**src/rtl/gb_rd_arbiter.sv**
```systemverilog
// ---------------------------------------------------------------------------
// gb_rd_arbiter
//
// Round-robin arbiter that lets NUM_REQ read requesters share the single read
// port of the global-buffer SRAM. A requester wins a grant and keeps it for a
// whole burst. The burst ends when the requester flags `last`, or when it drops
// `req` (an abort). Every change of owner goes through one IDLE arbitration
// cycle. The SRAM returns data one cycle after each read. The block strobes
// that data back to the requester that issued the read.
//
// Optional feature (compile-time macro GB_ARB_BURST_LIMIT_EN):
//   This macro adds a per-grant read counter. When the owner has issued
//   MAX_BURST reads and some other requester is waiting, the owner is
//   preempted after its MAX_BURST-th read. The owner keeps `req` high and is
//   arbitrated again later. Without the macro, a grant lasts until `last` or
//   an abort, and the counter is not built.
//
// Ports
//   clk         in   1                     clock, rising edge
//   rst         in   1                     synchronous active-high reset
//   req         in   NUM_REQ               per-requester read request
//   last        in   NUM_REQ               final read of current burst
//   addr_in     in   NUM_REQ*SRAM_ADDRWIDTH flattened per-requester addresses
//   gnt         out  NUM_REQ               registered one-hot grant
//   sram_rd_en  out  1                     SRAM read enable
//   sram_addr   out  SRAM_ADDRWIDTH        SRAM read address
//   sram_rdata  in   DATA_WIDTH            SRAM read data (1-cycle latency)
//   rdata_val   out  NUM_REQ               one-hot read-return strobe
//   rdata       out  DATA_WIDTH            read data, straight from SRAM
//   busy        out  1                     in GRANT or read return pending
// ---------------------------------------------------------------------------
module gb_rd_arbiter #(
  parameter int NUM_REQ        = 3,
  parameter int SRAM_ADDRWIDTH = 9,
  parameter int DATA_WIDTH     = 128,
  parameter int MAX_BURST      = 16
) (
  input  logic                              clk,
  input  logic                              rst,
  input  logic [NUM_REQ-1:0]                req,
  input  logic [NUM_REQ-1:0]                last,
  input  logic [NUM_REQ*SRAM_ADDRWIDTH-1:0] addr_in,
  output logic [NUM_REQ-1:0]                gnt,
  output logic                              sram_rd_en,
  output logic [SRAM_ADDRWIDTH-1:0]         sram_addr,
  input  logic [DATA_WIDTH-1:0]             sram_rdata,
  output logic [NUM_REQ-1:0]                rdata_val,
  output logic [DATA_WIDTH-1:0]             rdata,
  output logic                              busy
);

  localparam int IDX_W = (NUM_REQ > 1) ? $clog2(NUM_REQ) : 1;

  typedef enum logic {
    IDLE  = 1'b0,
    GRANT = 1'b1
  } state_t;

  state_t                   state_q, state_d;
  logic [IDX_W-1:0]         owner_q, owner_d;
  logic [IDX_W-1:0]         rr_ptr_q, rr_ptr_d;
  logic [NUM_REQ-1:0]       gnt_q, gnt_d;
  logic [NUM_REQ-1:0]       rval_q, rval_d;

  logic [SRAM_ADDRWIDTH-1:0] addr_arr [NUM_REQ];
  logic [NUM_REQ-1:0]        owner_oh;
  logic [IDX_W:0]            cand_sum [NUM_REQ];
  logic [IDX_W-1:0]          cand_idx [NUM_REQ];
  logic [NUM_REQ-1:0]        cand_req;
  logic [IDX_W-1:0]          pick_idx;
  logic [IDX_W-1:0]          owner_inc;
  logic                      any_req;
  logic                      rd_issue;
  logic                      burst_hit;

  // -------------------------------------------------------------------------
  // Per-requester views: unpacked address slices, owner decode, and the
  // rotated candidate order for the round-robin search.
  // Search slot gi looks at requester (rr_ptr + gi) mod NUM_REQ. Both terms
  // are below NUM_REQ, so one conditional subtract gives the wrap.
  // -------------------------------------------------------------------------
  generate
    for (genvar gi = 0; gi < NUM_REQ; gi++) begin : g_req
      assign addr_arr[gi] = addr_in[gi*SRAM_ADDRWIDTH +: SRAM_ADDRWIDTH];
      assign owner_oh[gi] = (owner_q == IDX_W'(gi));
      assign cand_sum[gi] = {1'b0, rr_ptr_q} + (IDX_W+1)'(gi);
      assign cand_idx[gi] = (cand_sum[gi] >= (IDX_W+1)'(NUM_REQ))
                          ? IDX_W'(cand_sum[gi] - (IDX_W+1)'(NUM_REQ))
                          : IDX_W'(cand_sum[gi]);
      assign cand_req[gi] = req[cand_idx[gi]];
    end
  endgenerate

  // The loop scans the slots from highest to lowest. The lowest requesting
  // slot is assigned last, so it wins. That slot is the first requester at
  // or after rr_ptr.
  always_comb begin
    pick_idx = rr_ptr_q;
    for (int i = NUM_REQ - 1; i >= 0; i--) begin
      if (cand_req[i]) begin
        pick_idx = cand_idx[i];
      end
    end
  end

  assign any_req   = |req;
  assign owner_inc = (owner_q == IDX_W'(NUM_REQ - 1)) ? '0 : owner_q + 1'b1;

  // A read issues only while the current owner still asserts req. An owner
  // that drops req in GRANT is treated as an abort, and no read goes out.
  assign rd_issue  = (state_q == GRANT) && req[owner_q];

  // -------------------------------------------------------------------------
  // Optional burst limit
  // -------------------------------------------------------------------------
`ifdef GB_ARB_BURST_LIMIT_EN
  localparam int BCW = $clog2(MAX_BURST + 1);

  logic [BCW-1:0] burst_cnt_q, burst_cnt_d;
  logic           other_req;

  assign other_req = |(req & ~owner_oh);

  // The comparison is >= instead of ==. If a requester starts waiting after
  // the owner has already passed the limit, the owner is still preempted on
  // its next read. The counter saturates at MAX_BURST so it never wraps.
  assign burst_hit = rd_issue && other_req &&
                     (burst_cnt_q >= BCW'(MAX_BURST - 1));

  always_comb begin
    burst_cnt_d = burst_cnt_q;
    if (state_q == IDLE) begin
      burst_cnt_d = '0;
    end else if (rd_issue && (burst_cnt_q != BCW'(MAX_BURST))) begin
      burst_cnt_d = burst_cnt_q + 1'b1;
    end
  end

  always_ff @(posedge clk) begin
    if (rst) begin
      burst_cnt_q <= '0;
    end else begin
      burst_cnt_q <= burst_cnt_d;
    end
  end
`else
  assign burst_hit = 1'b0;
`endif

  // -------------------------------------------------------------------------
  // FSM next-state logic
  // -------------------------------------------------------------------------
  always_comb begin
    state_d  = state_q;
    owner_d  = owner_q;
    rr_ptr_d = rr_ptr_q;
    gnt_d    = gnt_q;
    unique case (state_q)
      IDLE: begin
        gnt_d = '0;
        if (any_req) begin
          state_d = GRANT;
          owner_d = pick_idx;
          gnt_d   = NUM_REQ'(1) << pick_idx;
        end
      end
      GRANT: begin
        // The grant ends on the last read, on an abort, or on a burst-limit
        // preemption. All three cases advance the pointer past the owner.
        if (!req[owner_q] || last[owner_q] || burst_hit) begin
          state_d  = IDLE;
          rr_ptr_d = owner_inc;
          gnt_d    = '0;
        end
      end
      default: begin
        state_d = IDLE;
        gnt_d   = '0;
      end
    endcase
  end

  // The return strobe goes to whoever issued this cycle's read, one cycle
  // later. Reset clears the pending strobe, so a read issued in the reset
  // cycle produces no return strobe.
  assign rval_d = rd_issue ? owner_oh : '0;

  always_ff @(posedge clk) begin
    if (rst) begin
      state_q  <= IDLE;
      owner_q  <= '0;
      rr_ptr_q <= '0;
      gnt_q    <= '0;
      rval_q   <= '0;
    end else begin
      state_q  <= state_d;
      owner_q  <= owner_d;
      rr_ptr_q <= rr_ptr_d;
      gnt_q    <= gnt_d;
      rval_q   <= rval_d;
    end
  end

  // -------------------------------------------------------------------------
  // Outputs
  // -------------------------------------------------------------------------
  assign gnt        = gnt_q;
  assign sram_rd_en = rd_issue;
  assign sram_addr  = rd_issue ? addr_arr[owner_q] : '0;
  assign rdata_val  = rval_q;
  assign rdata      = sram_rdata;
  assign busy       = (state_q == GRANT) || (|rval_q);

endmodule

```
**config.mk**
```make
export PLATFORM = ihp-sg13g2
export DESIGN_NAME = gb_rd_arbiter
export DESIGN_NICKNAME = d
export VERILOG_FILES = /design/src/rtl/gb_rd_arbiter.sv
export SDC_FILE = /design/constraint.sdc
export NUM_CORES = 1
export LEC_CHECK = 0
export ABC_AREA = 1
export BUFFER_PORTS_ARGS = -buffer_cell sg13g2_buf_4
export CORE_MARGIN = 17
export CORE_UTILIZATION = 28
export CTS_BUF_LIST = sg13g2_buf_2
export DETAILED_ROUTE_END_ITERATION = 8
export PLACE_DENSITY = 0.92
export SYNTH_ARGS = -nofsm -noshare
export SYNTH_HDL_FRONTEND = slang
export SYNTH_SLANG_ARGS = --single-unit
```
**constraint.sdc**
```tcl
create_clock -name clk -period 1.1 [get_ports clk]
set_input_delay 0.165 -clock clk [delete_from_list [all_inputs] [get_ports clk]]
set_output_delay 0.165 -clock clk [all_outputs]
set_load 0.02 [all_outputs]
```
==> results of run 1 <==
[Yosys cell counts]
| library cell | count | area share |
|---|---|---|
| nor2_1 | 13 | 0.039 |
| or4_1 | 1 | 0.0061 |
| inv_2 | 1 | 0.0030 |
| o21ai_1 | 3 | 0.011 |
| a21oi_1 | 14 | 0.053 |
| nand2_1 | 30 | 0.091 |
| a21oi_2 | 1 | 0.0061 |
| inv_1 | 6 | 0.014 |
| buf_4 | 1 | 0.0061 |
| nand3_1 | 8 | 0.030 |
| nor2_2 | 2 | 0.0091 |
| nand2_2 | 3 | 0.014 |
| dfrbpq_1 | 11 | 0.23 |
| nand3b_1 | 2 | 0.011 |
| and2_1 | 1 | 0.0038 |
| inv_4 | 2 | 0.0091 |
| tiehi | 1 | 0.0030 |
| a22oi_1 | 9 | 0.041 |
| nor3_1 | 1 | 0.0038 |
| a21o_1 | 1 | 0.0053 |
| nor2b_1 | 5 | 0.019 |
| buf_1 | 131 | 0.40 |
[layout make-up]
type | instances | area share
multi-input combinational | 94 | 0.342
inverter | 9 | 0.0264
tie | 11 | 0.0314
clock inverter | 1 | 0.00214
timing repair buffer | 67 | 0.374
sequential | 11 | 0.213
clock buffer | 3 | 0.0107
[routing by layer]
| layer | track usage | up-vias |
|---|---|---|
| Metal3 | 0.0714 | 37 |
| Metal1 | - | 547 |
| Metal2 | 0.102 | 560 |
| Metal4 | 0.00592 | 0 |
| Metal5 | 0 | - |
[critical path, cell delays in order (launching register included)]
cell,delay (ps)
dfrbpq_2,230
inv_4,30
nor2_2,70
nand2_2,50
nand3_1,60
and2_2,130
inv_4,50
buf_2,80
a21oi_2,80
buf_8,90
[power groups by stage]
| stage | Sequential, µW | Clock, µW | Combinational (µW) |
|---|---|---|---|
| after floorplan | 605 | 0 | 403 |
| after global placement | 601 | 0 | 332 |
| after detailed placement | 602 | 0 | 337 |
| after CTS | 593 | 147 | 395 |
| after global routing | 595 | 160 | 433 |
| final | 594 | 144 | 403 |
[timing repair]
item	4_1_cts	5_1_grt
setup buffers	10	3
endpoints found under the setup margin	10	16
gates resized for setup	24	8
pin swaps	2	5
endpoints found under the hold margin	0	0
[per-stage QoR]
step           setup WS, ps  TNS (ps)
6_report               -101      -767
3_5_place_dp        -0.0677   -0.0677
3_3_place_gp           70.1         0
5_1_grt                -177     -1530
2_1_floorplan          77.7         0
4_1_cts               -75.7      -640
[cell families (layout without fill, tap and decap cells)]
logic type / after synthesis / in the layout
buf+inv: 141 / 80
compound gates: 28 / 28
simple gates: 66 / 66
flops: 11 / 11
other cells: 1 / 11
[cell usage in the layout (no fill, tap or decap), types with 3 or more instances in the layout]
master	count
nor2b_1	4
nor2_1	13
a22oi_1	9
buf_1	5
nand3_1	8
inv_4	3
a21oi_2	6
buf_2	12
nand2_2	7
tiehi	11
buf_8	7
o21ai_1	3
buf_4	46
nand2_1	26
inv_1	6
a21oi_1	9
dfrbpq_1	9
[flip-flops by register name, indices dropped and copies added (netlist names)]
name and cells:
state_q 1, owner_q 2, gnt 3, rdata_val 3, rr_ptr_q 2
[how the worst min path moves through the flow]
stage,to,slack (ps),start,cells after the start
after floorplan,gnt[0],220,rst,1
after global placement,gnt[1],310,gnt[1],2
after detailed placement,gnt[1],310,gnt[1],2
after CTS,gnt[0],140,rst,2
after global routing,owner_q[0],130,rst,2
final,gnt[0],140,rst,2
==> results.md, run 1 <==
* Clock network fraction of design power at 0.126
* Simple-Gate Fraction of Synth Area at 0.227
* Final hold slack at 138 ps
* WL/cell at 27.1 µm
* FF-to-FF Start: owner_q[1]
* Die Ht at 126 µm
* GP Congestion at between 0.4 and 0.5
* Critical Path AT at 1040 ps
* Footprint of the multi-input gates at 869 µm²
* Max-capacitance violation count at 0
* Largest net degree at the start of global routing at 9
* Fin. max-slew vios at 0
* Total gr overflow at 0
* Clock Skew at between 10 and 15 ps
* CTS buffer count at 3
* Final instance area at 2540 µm²
* Synthesized flop and latch total at 11
* Mux share of post-synthesis cell area at 0
* Layout cell share with drive strength beyond 1 at 0.449
* Die extent in x at 126 µm
* Die ar. at 16000 µm²
* Layout Cells excl Fill at 196
* Sequential power share at 0.521
* Sequential fraction of the synthesis area at 0.225
* Worst r2r path cells at 11
* Clock buffer depth at 2
* RSZ-0062 raised after global routing: yes
* Endpoints failing hold at 0
* P_int at 843 µW
* H-Tree Depth at 1
* IO Pins at 308
* Tmin final at 1200 ps
* DR pass1 iterations at 4
* Drt total wl at between 5000 and 6000 µm
* CTS clk-pin slew, worst paths at about 70 ps
* Gr usage total at 0.0439
* Synth Warn # at 1
* CTS root buf: buf_2
* Period utilisation layout at 1.09
* Initial antenna violation count at 0
* Vias at 1144
* Tap Cells at 0
* Logic pwr share at 0.353
* Final HPWL DP at 4430 µm
* Fmax at 833 MHz
* LEAKAGE at around 0.36 µW
* Hold Crit Class: in2reg
* Rel. slew slack at 0.933
* Reg2reg end: rr_ptr_q[1]
* Placed cell areas at between 2000 and 2500 µm²
* 1st-iter DRT viols at 69
* IO buf count at 51
* Crit path launch: owner_q[1]
* Metal3 routed WL at 2310 µm
* First-pass GRT wire length at 7760 µm
* Routed Metal2 length at 2940 µm
* Post-Syn Area at 2400 µm²
* Starting Density at 0.299
* Worst setup path end: sram_addr[8]
* # diodes at 0
* Switching fraction of total power at 0.260
* DRC violations left at 0
* XOR/XNOR Fraction of Synth Area at 0
* Vias in the first global route at 1204
* DR top layer: Metal4
* Power Dens Cells at 449 nW/µm²
* Final-stage net count at 360
* CP Capture Type: output port
* Hold_buf cts at 0
* Total Power at roughly 1100 µW
* Average size of a mapped cell at approximately 9.7 µm²
* Routed vias/inst at 5.84
* Endpoints failing setup at 10
* Critical setup path kind: reg2out
* Switching power at 297 µW
* Final setup margin at -101 ps
* Status: complete, but fails checks
* Largest family of logic cells by synthesized area: buffers and inverters
* Total core area at approximately 8000 µm²
* Area occupied by registers at 543 µm²
* Placed Instances at 186
* Critical path peak fanout at 7
* Fill cell count at around 540
* Failing checks: setup timing
* Netlist cell types at 22
* Final ANT Viol Nets at 0
* Worst Tran Pin Value at 168 ps
* VDD IR max at 0.00366 V
* Worst setup SP type: flop
* R2R Setup Slk at approximately 70 ps
* Cell row count at 23
* Post-Syn Instances at around 250
* Utilization after layout at 0.317
* Post-synthesis compound-gate area fraction at 0.117
* # clock sinks at 11
* Layout Area Growth over Synthesis at 6.14%
* Worst EP required at 940 ps
* Metal4 WL at 60 µm
* Max-fanout violation count at 0
* TritonCTS clock tree: done
* Worst skew pair latency at 170 ps
Note: power is estimated with default switching activity, not from simulation.
==> run 2: changes to the inputs <==
--- a/config.mk
+++ b/config.mk
@@ -11,7 +11,7 @@
 export CORE_UTILIZATION = 28
 export CTS_BUF_LIST = sg13g2_buf_2
 export DETAILED_ROUTE_END_ITERATION = 8
-export PLACE_DENSITY = 0.92
+export PLACE_DENSITY = 0.83
 export SYNTH_ARGS = -nofsm -noshare
 export SYNTH_HDL_FRONTEND = slang
 export SYNTH_SLANG_ARGS = --single-unit
==> results.md, run 2 (synthesis gave the netlist of run 1 again) <==
* Tap Cells at 0
* Fin. max-slew vios at 0
* Tmin final at 1240 ps
* Clock buffer depth at 2
* Hold Path Depth at 2
* Die extent in x at 126 µm
* Worst EP required at 940 ps
* WL/cell at 29.7 µm
* Critical path buffers and inverters at 3
* Fill cell count at roughly 540
* Routed vias/inst at 6.08
* Placed Instances at 186
* Critical path peak fanout at 5
* First-pass GRT wire length at 8290 µm
* Most frequent cells in the layout: 43 x buf_4, 28 x nand2_1, 12 x nor2_1, 12 x buf_2
* Fmax at just over 800 MHz
* Final HPWL DP at approximately 4500 µm
* Rel. slew slack at 0.944
* CTS root buf: buf_2
* Logic pwr share at 0.373
* Routed Metal2 length at 3200 µm
* Final setup margin at -141 ps
* Vias at 1209
* Layout Cells excl Fill at 199
* CTS buffer count at 3
* Initial antenna violation count at 0
* Endpoints failing hold at 0
* Total core area at 8010 µm²
* Gr usage total at 0.0478
* Clock Skew at 11.8 ps
* Period utilisation layout at 1.13
* Reg2reg end: rr_ptr_q[1]
* Total Power at 1180 µW
* Layout Area Growth over Synthesis at 9.55%
* Endpoints failing setup at 10
* Die Ht at 126 µm
* Worst r2r path cells at 9
* Switching power at 320 µW
* Vias in the first global route at 1219
* Largest net degree at the start of global routing at 8
* # diodes at 0
* GP Congestion at 0.493
* IO buf count at 51
* Critical Path Slowest Stage Cell: dfrbpq_2
* Worst setup SP type: flop
* Final-stage net count at 363
* DR pass1 iterations at 4
* Worst Tran Pin Value at ~140 ps
* Max-fanout violation count at 0
* RSZ-0062 raised after global routing: yes
* FF-to-FF Start: owner_q[1]
* 1st-iter DRT viols at 74
* Metal4 WL at ~320 µm
* Status: complete, but fails checks
* P_int at 863 µW
* # clock sinks at 11
* CP Capture Type: output port
* Clock network fraction of design power at 0.126
* Failing checks: setup timing
* Most common cell after layout, fill and taps aside: buf_4
* Sequential power share at 0.501
* Final ANT Viol Nets at 0
* Switching fraction of total power at 0.270
* Crit path largest cell delay at 230 ps
* Worst-path cell chain: nor2_2 -> buf_2 -> buf_2 -> a22oi_1 -> a21oi_1 -> buf_4
* LEAKAGE at 0.357 µW
* TritonCTS clock tree: done
* Starting Density at 0.299
* Die ar. at 16000 µm²
* Critical setup path kind: reg2out
* Placed cell areas at about 2300 µm²
* Cell row count at 23
* Final instance area at around 2600 µm²
* Worst skew pair latency at 180 ps
* DRC violations left at 0
* HP Start: rst
* Critical Path AT at 1080 ps
* IO Pins at approximately 300
* Crit path max-delay family: buffers and inverters
* Drt total wl at approximately 5900 µm
* Dpl ws at -2.35 ps
* Max-capacitance violation count at 0
* H-Tree Depth at 1
* Total gr overflow at 0
* R2R Setup Slk at around 20 ps
* Metal3 routed WL at 2400 µm
* CTS clk-pin slew, worst paths at 80 ps
* VDD IR max at approximately 0.0064 V
* Worst Hold Path EP: owner_q[0]
* Layout cell share with drive strength beyond 1 at 0.462
* Hold Crit Class: in2reg
* CP most frequent cell: buf_2
* Power Dens Cells at between 400 and 500 nW/µm²
* Utilization after layout at 0.327
[run 2: through the flow]
step / hold WS [ps] / setup TNS (ps)
after floorplan: 218 / 0
after global placement: 307 / 0
after detailed placement: 309 / -2.35
after CTS: 137 / -720
after global routing: 134 / -1670
final: 134 / -1190
[run 2: routing by layer]
layer	up-vias	share of wire	track usage
Metal1	556	-	-
Metal2	589	0.54	0.114
Metal3	62	0.40	0.0734
Metal4	2	0.055	0.00976
Metal5	-	0	0
[run 2: cell type report]
class                   instances  area, µm²  area share
clock buffers                   3       27.2      0.0104
flip-flops and latches         11        543       0.207
inverters                       9       67.1      0.0256
repair buffers                 70       1020       0.387
tie cells                      11       79.8      0.0304
clock inverters                 1       5.44     0.00207
multi-input cells              94        885       0.337
[run 2: power groups by stage]
stage | Clock [µW] | Sequential (µW) | Combinational (µW)
6_report | 149 | 593 | 441
5_1_grt | 163 | 594 | 470
4_1_cts | 150 | 592 | 409
3_5_place_dp | 0 | 601 | 337
3_3_place_gp | 0 | 601 | 331
2_1_floorplan | 0 | 605 | 403
[run 2: timing repair]
item | in CTS | in global routing
pin swaps | 2 | 3
setup buffers | 6 | 4
resized for setup | 30 | 9
endpoints found under the setup margin | 10 | 15
hold buffers | 0 | 0
[run 2: worst max path at each step]
stage | from | to | slack, ps | depth (start not counted)
4_1_cts | owner_q[1] | sram_addr[5] | -80 | 10
3_5_place_dp | owner_q[0] | sram_addr[8] | -2 | 8
5_1_grt | owner_q[1] | sram_addr[5] | -180 | 10
2_1_floorplan | owner_q[1] | sram_addr[0] | 80 | 8
3_3_place_gp | owner_q[0] | sram_addr[8] | 40 | 8
6_report | owner_q[1] | sram_addr[1] | -140 | 6
[run 2: worst register-to-register path, delay by kind of cell (launching register included)]
family	cells	stage delay (ps)
and+or+nand+nor	4	320
DFF	1	230
AOI/OAI and AO/OA	3	220
buffers and inverters	2	170
==> run 3: changes to the inputs <==
--- a/config.mk
+++ b/config.mk
@@ -9,7 +9,6 @@
 export BUFFER_PORTS_ARGS = -buffer_cell sg13g2_buf_4
 export CORE_MARGIN = 17
 export CORE_UTILIZATION = 28
-export CTS_BUF_LIST = sg13g2_buf_2
 export DETAILED_ROUTE_END_ITERATION = 8
 export PLACE_DENSITY = 0.83
 export SYNTH_ARGS = -nofsm -noshare
==> constraint.sdc (replaced) <==
create_clock -name clk -period 1.1 [get_ports clk]
set_input_delay 0.275 -clock clk [delete_from_list [all_inputs] [get_ports clk]]
set_output_delay 0.275 -clock clk [all_outputs]
set_load 0.02 [all_outputs]
==> results.md, run 3 (synthesis gave the netlist of run 1 again) <==
* Largest net degree at the start of global routing at 9
* Layout cell share with drive strength beyond 1 at 0.438
* Logic pwr share at 0.354
* Gr usage total at 0.0465
* Endpoints failing hold at 0
* Final setup margin at -232 ps
* RSZ-0062 raised after global routing: yes
* Total core area at 8010 µm²
* Max-capacitance violation count at 0
* Initial antenna violation count at 0
* Sequential power share at 0.492
* IO Pins at 308
* Vias at 1190
* Failing checks: setup timing
* # diodes at 0
* Power Dens Cells at 455 nW/µm²
* WL/cell at 26.3 µm
* Rel. slew slack at 0.942
* Tap Cells at 0
* Final hold slack at 254 ps
* IO buf count at 51
* Final-stage net count at 374
* VDD IR max at 0.00327 V
* Worst setup SP type: flop
* Worst Tran Pin Value at roughly 150 ps
* First-pass GRT wire length at around 8200 µm
* Final HPWL DP at 4510 µm
* # clock sinks at 11
* Switching power at 305 µW
* CTS clk-pin slew, worst paths at about 40 ps
* Critical setup path kind: reg2out
* CTS root buf: buf_4
* DR pass1 iterations at 4
* Period utilisation layout at 1.21
* Worst EP required at between 800 and 900 ps
* Die Ht at 126 µm
* 1st-iter DRT viols at 76
* Routed vias/inst at between 5 and 6
* Critical path peak fanout at 5
* DRC violations left at 0
* Total Power at 1210 µW
* Max-fanout violation count at 0
* Clock Skew at 5.07 ps
* Fin. max-slew vios at 0
* LEAKAGE at 0.349 µW
* Starting Density at 0.299
* Switching fraction of total power at 0.252
* Cell row count at 23
* Vias in the first global route at 1266
* Drt total wl at 5520 µm
* Clock buffer depth at 2
* Hold Crit Class: in2reg
* Status: complete, but fails checks
* Hold_buf cts at 0
* Clock network fraction of design power at 0.154
* Die extent in x at about 130 µm
* Final ANT Viol Nets at 0
* GP Congestion at 0.473
* Die ar. at 16000 µm²
* Fmax at 751 MHz
* Tmin final at 1330 ps
* P_int at around 900 µW
* Most common cell after layout, fill and taps aside: buf_4
* Most frequent cells in the layout: 55 x buf_4, 26 x nand2_1, 19 x buf_1
* Total gr overflow at 0
* CTS buffer count at 3
* H-Tree Depth at 1
* Layout Area Growth over Synthesis at 11.0%
* Worst skew pair latency at 170 ps
* Critical Path AT at 1060 ps
* TritonCTS clock tree: done
* CP Capture Type: output port
* Setup TNS Final at -2620 ps
* Endpoints failing setup at 14
## run 3: timing repair
action,CTS,global route
pin swaps,3,3
resized for setup,18,9
setup buffers,8,5
cloned,0,0
setup endpoints to repair,11,17
## run 3: power by group through the flow
| stage | Combinational (µW) | Clock, µW | Sequential (µW) |
|---|---|---|---|
| after floorplan | 403 | 0 | 605 |
| after global placement | 357 | 0 | 599 |
| after detailed placement | 361 | 0 | 600 |
| after CTS | 398 | 191 | 595 |
| after global routing | 464 | 213 | 597 |
| final | 428 | 186 | 595 |
## run 3: critical path, stage by stage (launching register included)
cell      delay [ps]
dfrbpq_2         220
inv_4             40
nand2_2           30
inv_2             50
nand2_2           30
nand3_1          120
and2_1           120
inv_2             40
buf_4            110
a21oi_2           40
buf_4             90
## run 3: layout make-up
class                   count  area, µm²
multi-input cells          94        896
repair buffers             81       1030
inverters                   9       63.5
clock inverters             1       5.44
clock buffers               3       43.5
tie cells                  11       79.8
flip-flops and latches     11        543
fillers                   555       5350
## run 3: path summary, 6_finish.rpt
kind	from	to	slack, ps	cells past startpoint
min reg2reg	gnt[1]	gnt[1]	310	2
max	owner_q[1]	sram_addr[6]	-230	10
max reg2reg	owner_q[1]	rr_ptr_q[1]	-130	13
min	rst	owner_q[0]	250	2
## run 3: layer usage
metal | vias to the layer above | GRT usage | routed length [µm]
Metal5 | - | 0 | 0
Metal1 | 579 | - | -
Metal4 | 0 | 0.00651 | 69
Metal2 | 582 | 0.110 | 3140
Metal3 | 29 | 0.0743 | 2310
## run 3: metrics by stage
step | std cells | util | worst slack [ps] | cell area, µm²
floorplan | 257 | - | -32.3 | 2470
global placement | 196 | 0.300 | -80.6 | 2410
detailed placement | 196 | 0.300 | -99.8 | 2410
CTS | 206 | 0.321 | -210 | 2570
global route | 210 | 0.332 | -298 | 2660
finish | 210 | 0.332 | -232 | 2660
